==> config.mk <==
export PLATFORM = ihp-sg13g2
export DESIGN_NAME = lockin_demodulator
export DESIGN_NICKNAME = d
export VERILOG_FILES = /design/src/rtl/rom_osc_pkg.sv /design/src/rtl/rom_quadrature_lut.sv /design/src/rtl/lockin_demodulator.sv
export SDC_FILE = /design/constraint.sdc
export NUM_CORES = 2
export LEC_CHECK = 0
export ABC_AREA = 1
export BUFFER_PORTS_ARGS = -buffer_cell sg13g2_buf_2
export CAP_MARGIN = 20
export CORE_MARGIN = 18
export CORE_UTILIZATION = 45
export DETAILED_ROUTE_END_ITERATION = 7
export GPL_TIMING_DRIVEN = 0
export SLEW_MARGIN = 20
export SYNTH_ARGS = -nofsm -noshare
export SYNTH_HDL_FRONTEND = slang
export SYNTH_SLANG_ARGS = --single-unit
==> constraint.sdc <==
create_clock -name clk -period 11.9 [get_ports clk]
set_clock_uncertainty 0.1 [all_clocks]
set_input_delay 1.785 -clock clk [delete_from_list [all_inputs] [get_ports clk]]
set_output_delay 1.785 -clock clk [all_outputs]
set_load 0.02 [all_outputs]
==> src/rtl/rom_osc_pkg.sv <==
// Shared oscillator constants and quadrature table generator, used by the
// demodulator and the cos oscillator so both see bit-identical tables.
package rom_osc_pkg;

    localparam real PI = 3.14159265358979323846;

    function automatic int width_for(input int n);
        return (n < 2) ? 1 : $clog2(n);
    endfunction

    // entry = trunc(f(2*pi*idx/n) * (2^width/2 - 1)), truncated toward zero
    function automatic int quad_entry(input int width, input int n, input int idx, input bit is_sin);
        real amp;
        real ang;
        amp = real'((longint'(1) << (width - 1)) - longint'(1));
        ang = 2.0 * PI * real'(idx) / real'(n);
        return is_sin ? $rtoi($sin(ang) * amp) : $rtoi($cos(ang) * amp);
    endfunction

endpackage

==> src/rtl/rom_quadrature_lut.sv <==
// Cos/sin reference tables with a registered lookup (1-cycle latency).
module rom_quadrature_lut
    import rom_osc_pkg::*;
#(
    parameter int DATA_W = 20,
    parameter int N      = 5,
    parameter int PTR_W  = 3
)(
    input  logic              clk,
    input  logic [PTR_W-1:0]  i_ptr,
    output logic [DATA_W-1:0] o_cos,
    output logic [DATA_W-1:0] o_sin
);

    logic [DATA_W-1:0] w_cos_tab [N];
    logic [DATA_W-1:0] w_sin_tab [N];
    logic [DATA_W-1:0] r_cos;
    logic [DATA_W-1:0] r_sin;

    for (genvar g = 0; g < N; g++) begin : g_tab
        assign w_cos_tab[g] = DATA_W'(quad_entry(DATA_W, N, g, 1'b0));
        assign w_sin_tab[g] = DATA_W'(quad_entry(DATA_W, N, g, 1'b1));
    end

    always_ff @(posedge clk) begin
        r_cos <= w_cos_tab[i_ptr];
        r_sin <= w_sin_tab[i_ptr];
    end

    assign o_cos = r_cos;
    assign o_sin = r_sin;

endmodule

==> src/rtl/lockin_demodulator.sv <==
// Lock-in I/Q demodulator: multiplies samples by cos/sin references and
// integrates over windows of K samples, emitting one I/Q result per window.
module lockin_demodulator
    import rom_osc_pkg::*;
#(
    parameter int  INT_DATA_WIDTH    = 20,
    parameter real REAL_IN_FREQ_MHZ  = 125.0,
    parameter real REAL_OUT_FREQ_MHZ = 25.0,
    parameter int  INT_ACC_PERIODS   = 16,
    localparam int N     = $rtoi(REAL_IN_FREQ_MHZ / REAL_OUT_FREQ_MHZ),
    localparam int K     = N * INT_ACC_PERIODS,
    localparam int ACC_W = 2 * INT_DATA_WIDTH + $clog2(K)
)(
    input  logic                      clk,
    input  logic                      rst,
    input  logic                      i_valid,
    input  logic [INT_DATA_WIDTH-1:0] i_data,
    input  logic                      i_sync,
    output logic                      o_valid,
    output logic [ACC_W-1:0]          o_i,
    output logic [ACC_W-1:0]          o_q
);

    localparam int PTR_W  = width_for(N);
    localparam int CNT_W  = width_for(K);
    localparam int PROD_W = 2 * INT_DATA_WIDTH;

    logic [PTR_W-1:0] r_ptr;
    logic [CNT_W-1:0] r_cnt;
    logic [PTR_W-1:0] w_ptr_cur;
    logic [CNT_W-1:0] w_cnt_cur;
    logic             w_first;
    logic             w_last;

    // i_sync takes effect in its own cycle so a coincident sample lands at phase 0
    always_comb begin
        w_ptr_cur = i_sync ? '0 : r_ptr;
        w_cnt_cur = i_sync ? '0 : r_cnt;
        w_first   = (w_cnt_cur == '0);
        w_last    = (w_cnt_cur == CNT_W'(K - 1));
    end

    always_ff @(posedge clk) begin
        if (rst) begin
            r_ptr <= '0;
            r_cnt <= '0;
        end else if (i_valid) begin
            r_ptr <= (w_ptr_cur == PTR_W'(N - 1)) ? '0 : w_ptr_cur + 1'b1;
            r_cnt <= w_last ? '0 : w_cnt_cur + 1'b1;
        end else if (i_sync) begin
            r_ptr <= '0;
            r_cnt <= '0;
        end
    end

    logic [INT_DATA_WIDTH-1:0] w_cos;
    logic [INT_DATA_WIDTH-1:0] w_sin;

    rom_quadrature_lut #(
        .DATA_W (INT_DATA_WIDTH),
        .N      (N),
        .PTR_W  (PTR_W)
    ) u_lut (
        .clk    (clk),
        .i_ptr  (w_ptr_cur),
        .o_cos  (w_cos),
        .o_sin  (w_sin)
    );

    // stage 1: sample aligned with the registered table outputs
    logic                             r_s1_vld;
    logic                             r_s1_first;
    logic                             r_s1_last;
    logic signed [INT_DATA_WIDTH-1:0] r_s1_data;

    always_ff @(posedge clk) begin
        if (rst) begin
            r_s1_vld   <= 1'b0;
            r_s1_first <= 1'b0;
            r_s1_last  <= 1'b0;
            r_s1_data  <= '0;
        end else begin
            r_s1_vld   <= i_valid;
            r_s1_first <= w_first;
            r_s1_last  <= w_last;
            r_s1_data  <= $signed(i_data);
        end
    end

    // stage 2: full-precision products
    logic                     r_s2_vld;
    logic                     r_s2_first;
    logic                     r_s2_last;
    logic signed [PROD_W-1:0] r_s2_pi;
    logic signed [PROD_W-1:0] r_s2_pq;

    always_ff @(posedge clk) begin
        if (rst) begin
            r_s2_vld   <= 1'b0;
            r_s2_first <= 1'b0;
            r_s2_last  <= 1'b0;
            r_s2_pi    <= '0;
            r_s2_pq    <= '0;
        end else begin
            r_s2_vld   <= r_s1_vld & ~i_sync;
            r_s2_first <= r_s1_first;
            r_s2_last  <= r_s1_last;
            r_s2_pi    <= PROD_W'(r_s1_data) * PROD_W'($signed(w_cos));
            r_s2_pq    <= PROD_W'(r_s1_data) * PROD_W'($signed(w_sin));
        end
    end

    // stage 3: accumulate; the first sample of a window reloads instead of adding
    logic signed [ACC_W-1:0] r_acc_i;
    logic signed [ACC_W-1:0] r_acc_q;
    logic signed [ACC_W-1:0] w_acc_i_nxt;
    logic signed [ACC_W-1:0] w_acc_q_nxt;
    logic                    r_o_valid;
    logic [ACC_W-1:0]        r_o_i;
    logic [ACC_W-1:0]        r_o_q;

    always_comb begin
        w_acc_i_nxt = r_s2_first ? ACC_W'(r_s2_pi) : r_acc_i + ACC_W'(r_s2_pi);
        w_acc_q_nxt = r_s2_first ? ACC_W'(r_s2_pq) : r_acc_q + ACC_W'(r_s2_pq);
    end

    always_ff @(posedge clk) begin
        if (rst) begin
            r_acc_i   <= '0;
            r_acc_q   <= '0;
            r_o_valid <= 1'b0;
            r_o_i     <= '0;
            r_o_q     <= '0;
        end else begin
            r_o_valid <= r_s2_vld & r_s2_last & ~i_sync;
            if (i_sync) begin
                r_acc_i <= '0;
                r_acc_q <= '0;
            end else if (r_s2_vld) begin
                r_acc_i <= w_acc_i_nxt;
                r_acc_q <= w_acc_q_nxt;
                if (r_s2_last) begin
                    r_o_i <= w_acc_i_nxt;
                    r_o_q <= w_acc_q_nxt;
                end
            end
        end
    end

    assign o_valid = r_o_valid;
    assign o_i     = r_o_i;
    assign o_q     = r_o_q;

endmodule

==> impl_summary.md <==
Run status
The run finished with clean final reports.

Critical path
The worst register-to-register path begins at u_lut.o_cos[14]$_SDFF_PP1_. The critical path is of the reg2reg type. The worst setup path is launched from a register.

For this run, the slowest stage of the critical path takes about 0.27 ns. The data arrival time of the critical path is 5.93 ns. The cell at the slowest stage of the critical path is buf_1. The worst setup path startpoint is u_lut.o_cos[14]$_SDFF_PP1_. The largest fanout of any net on the critical path is 8. The capturing instance or port of the critical path is r_s2_pi[36]$_SDFF_PP0_. By instance count, the cell type seen most on the critical path is nand2_2.

The capturing element type of the critical path is a register. The path depth of the worst reg2reg path is 57. The worst register-to-register path ends at r_s2_pi[36]$_SDFF_PP0_. For flop-to-flop paths, the worst setup slack is 6.03 ns. The required time reported for the critical path endpoint is approximately 12 ns.

Clock tree
The CTS clock-pin slew for the worst setup and hold paths is around 0.02 ns. No sink is reached through more buffers than the 3 on the longest clock path. The TritonCTS buffer count is 49. The total of hold buffers inserted after clock tree synthesis is 0. The buffer count from post-CTS setup fixing is 0.

Clock tree synthesis selected as its root buffer the cell buf_16. Clock latency on the worst-skew pair, taken at its later pin, is 0.29 ns. The H-tree generated during clock tree synthesis spans 3 levels. The number of gates resized after cts is 0. For this design, the sink count on the clock tree is 313. The CTS tree is done.

Die
The height of the chip is ~450 µm. The region available for standard cell placement spans 173800 µm². Once the floorplan was initialized, standard cells occupied 45.32% of the core. The number of tap instances is 0. The row count is 110.

The die covers 206500 µm². The floorplan die width is roughly 450 µm. The number of top-level pins is 119.

Drt
Once detail routing completed, the nets flagged for antenna violations numbered 0. After detailed routing, the average wire length per cell comes to 26.22 µm. The DRC violations left is 0. The average vias per placed instance is 5.981.

For this block, the routed nets add up to 196300 µm of wire. After the first detailed-routing iteration, the DRC count stood at ~2800. The number of vias in the routed layout is 44783. The number of iterations in the first detailed-routing pass is 5.

STA
In this run the tightest slew margin relative to its limit is just under 80%. The hold violation count in the final report is 0. The number of slew-limit violations in the final report is 0. Setup repair after global routing left no endpoint under its margin. At the pin with the least slew margin, the transition time is ~0.56 ns. The number of max-fanout violations in the final report is 0. For the finished layout, the period the worst path requires is approximately 6 ns.

Setup violations remaining at the end of the flow were counted as 0. The worst hold slack is about 0.16 ns. Dividing the final minimum period by the clock period gives 49.35%.

The aggregate negative setup slack is 0 ns. Timing would allow up to 170.3 MHz. The worst path setup slack after routing is roughly 6 ns.

Power and ir drop
The fraction of power spent switching nets is 44.37%. Total power for the finished layout comes to 0.008048 W. The highest ir drop seen on vdd is 20.06 mV.

Internal power comes to 0.004471 W. The power density over the cells is approximately 94 nW/µm². The power share of the sequential group is roughly 21%. The clock network fraction of design power is 11.8%. Summed over all nets, the switching power comes to 0.003571 W. The combinational fraction of design power is 67.5%. For this design the static power due to leakage is between 5000 and 6000 nW.

Place
Once detailed placement completed, the half-perimeter wirelength came to 168800 µm. The count of buffers added on input and output ports is between 100 and 150. The post-place setup slack is 6.077 ns. The number of cells after detailed placement is 7435. Routability-driven placement finished with a final weighted congestion of 0.5424.

Global route
The number of antenna violations at the first check in global routing came to 0. Entering global routing, the biggest net connects 9 pins. The first-pass GRT wire length is around 290000 µm.

The number of global-route vias before repair is 42687. For this run, the total global-route usage over all layers was measured as 11.93%. The aggregate global routing overflow is 0.

Synthesis
Summed over all instances, the cell type with the most area after synthesis is dfrbpq_1. After synthesis the netlist holds a flip-flop and latch count of 313. Ranked by total cell area, the synthesized netlist is headed by dfrbpq_1 19%, xnor2_1 14%, xor2_1 11%. The proportion of netlist area held by the largest area contributor is 19.46%. The synthesized area divided by synthesized cell count is ~12 µm². Summing the sequential cell areas from Yosys gives 19.46% of the chip area. The cell count after synthesis is 6824.

The cell area after technology mapping is 78790 µm². The count of yosys warnings during synthesis is 1. The count of different cell masters after synthesis is 36.

Layout
The post-route netlist has 5.730% of its cells at a drive strength greater than 1. Relative to the synthesized area, the layout overhead comes to 8.786%. The final net count is 7510. The number of fillers in the final layout is 10860. The finished layout holds ~7500 standard cells, fillers aside. The number of antenna diodes in the final layout is 0.

Run
The number of max-capacitance violations reported is 0.

Hold path
The path category of the worst min-delay check is reg2reg.
-- area by class of cell --
class | count | area, µm² | share of cell area, %
Clock buffer | 50 | 2268 | 2.646
Sequential cell | 313 | 15330 | 17.89
Timing Repair Buffer | 299 | 2379 | 2.775
Inverter | 659 | 3672 | 4.285
Multi-Input combinational cell | 5523 | 56030 | 65.37
Tie cell | 313 | 2272 | 2.650
Buffer | 328 | 3749 | 4.374
Clock inverter | 2 | 10.89 | 0.01270
-- cells in the mapped netlist --
cell and n:
o21ai_1 458, and3_1 3, nand2b_2 5, buf_16 18
dfrbpq_1 313, mux2_1 1, inv_8 1, inv_4 9
tiehi 1, nand2b_1 220, xor2_1 589, a221oi_1 5
nand2_2 111, nand2_1 1120, xnor2_1 778, or2_1 16
buf_8 26, nor2_1 540, inv_2 13, nor2_2 8
nor2b_1 229, a21o_1 207, and2_1 207, buf_1 220
buf_4 26, buf_2 38, nor4_1 1, a21oi_2 7
nor2b_2 2, a22oi_1 200, nand3_1 221, nand3b_1 7
a21oi_1 517, nand4_1 8, nor3_1 63, inv_1 636
-- worst max-delay path: cells and delay by family (launching register included) --
family,cells,cell delay (ns)
AO/OA/AOI/OAI,6,0.76
XOR/XNOR,2,0.28
buffers and inverters,9,1.22
flip-flops,1,0.21
AND/OR/NAND/NOR,40,3.19
-- worst min-delay path by stage --
stage,start,end,slack [ns],cells after the start
after global routing,r_s1_last$_SDFF_PP0_,r_s2_last$_SDFF_PP0_,0.16,1
after global placement,r_s1_last$_SDFF_PP0_,r_s2_last$_SDFF_PP0_,0.15,1
final,r_s1_last$_SDFF_PP0_,r_s2_last$_SDFF_PP0_,0.16,1
after CTS,r_s1_last$_SDFF_PP0_,r_s2_last$_SDFF_PP0_,0.15,1
after detailed placement,r_s1_last$_SDFF_PP0_,r_s2_last$_SDFF_PP0_,0.15,1
after floorplan,r_ptr[2]$_SDFF_PP0_,u_lut.o_sin[17]$_SDFF_PP0_,0.15,1
-- flip-flops by register name, indices dropped and copies added (netlist names) --
register	flops
r_s2_last	1
r_s2_pq	38
r_s1_first	1
u_lut.o_cos	4
r_cnt	7
r_s1_last	1
r_s2_first	1
u_lut.o_sin	7
o_i	47
o_q	47
r_s2_pi	39
r_s1_data	20
r_acc_i	47
r_s1_vld	1
r_acc_q	47
o_valid	1
r_ptr	3
r_s2_vld	1
-- layout by cell type (no fill, tap or decap), types with 16 or more instances in the layout --
master    instances
a21o_1          207
xnor2_1         778
nor2_1          540
a21oi_1         517
buf_1           404
or2_1            16
nand2_2         111
and2_1          207
nand2_1        1120
nand3_1         221
buf_4            26
nor3_1           63
o21ai_1         458
buf_8            26
buf_2           153
nor2b_1         229
xor2_1          589
a22oi_1         200
dfrbpq_1        313
nand2b_1        220
tiehi           313
buf_16           68
inv_1           638
-- power by group through the flow --
stage | clock (W) | combinational [W] | sequential (W)
floorplan | 0 | 0.00437 | 0.00166
global placement | 0 | 0.00528 | 0.00168
detailed placement | 0 | 0.00541 | 0.00168
CTS | 0.000958 | 0.00543 | 0.00167
global route | 0.000997 | 0.00610 | 0.00168
finish | 0.000950 | 0.00543 | 0.00167
-- cell families (layout without fill, tap and decap cells) --
kind of cell	Yosys count	in the layout	synth area share [%]
flip-flops	313	313	19.46
XOR/XNOR	1367	1367	25.19
multiplexers	1	1	0.02303
AND/OR/NAND/NOR	2761	2761	28.36
other	1	313	0.009213
buffers and inverters	987	1338	9.420
AO/OA/AOI/OAI	1394	1394	17.54
-- routing by layer --
metal	vias to the layer above	track usage, %	wire (µm)
Metal3	1515	19.63	87850
Metal1	22924	-	-
Metal5	-	0.05363	384
Metal2	20310	27.96	93850
Metal4	34	0.9216	14200
-- per-stage QoR --
step	util (%)	cell area, µm²
floorplan	-	81050
global placement	47.22	82090
detailed placement	47.99	83430
CTS	49.30	85710
global route	49.30	85710
finish	49.30	85710
Note: power is estimated with default switching activity, not from simulation.
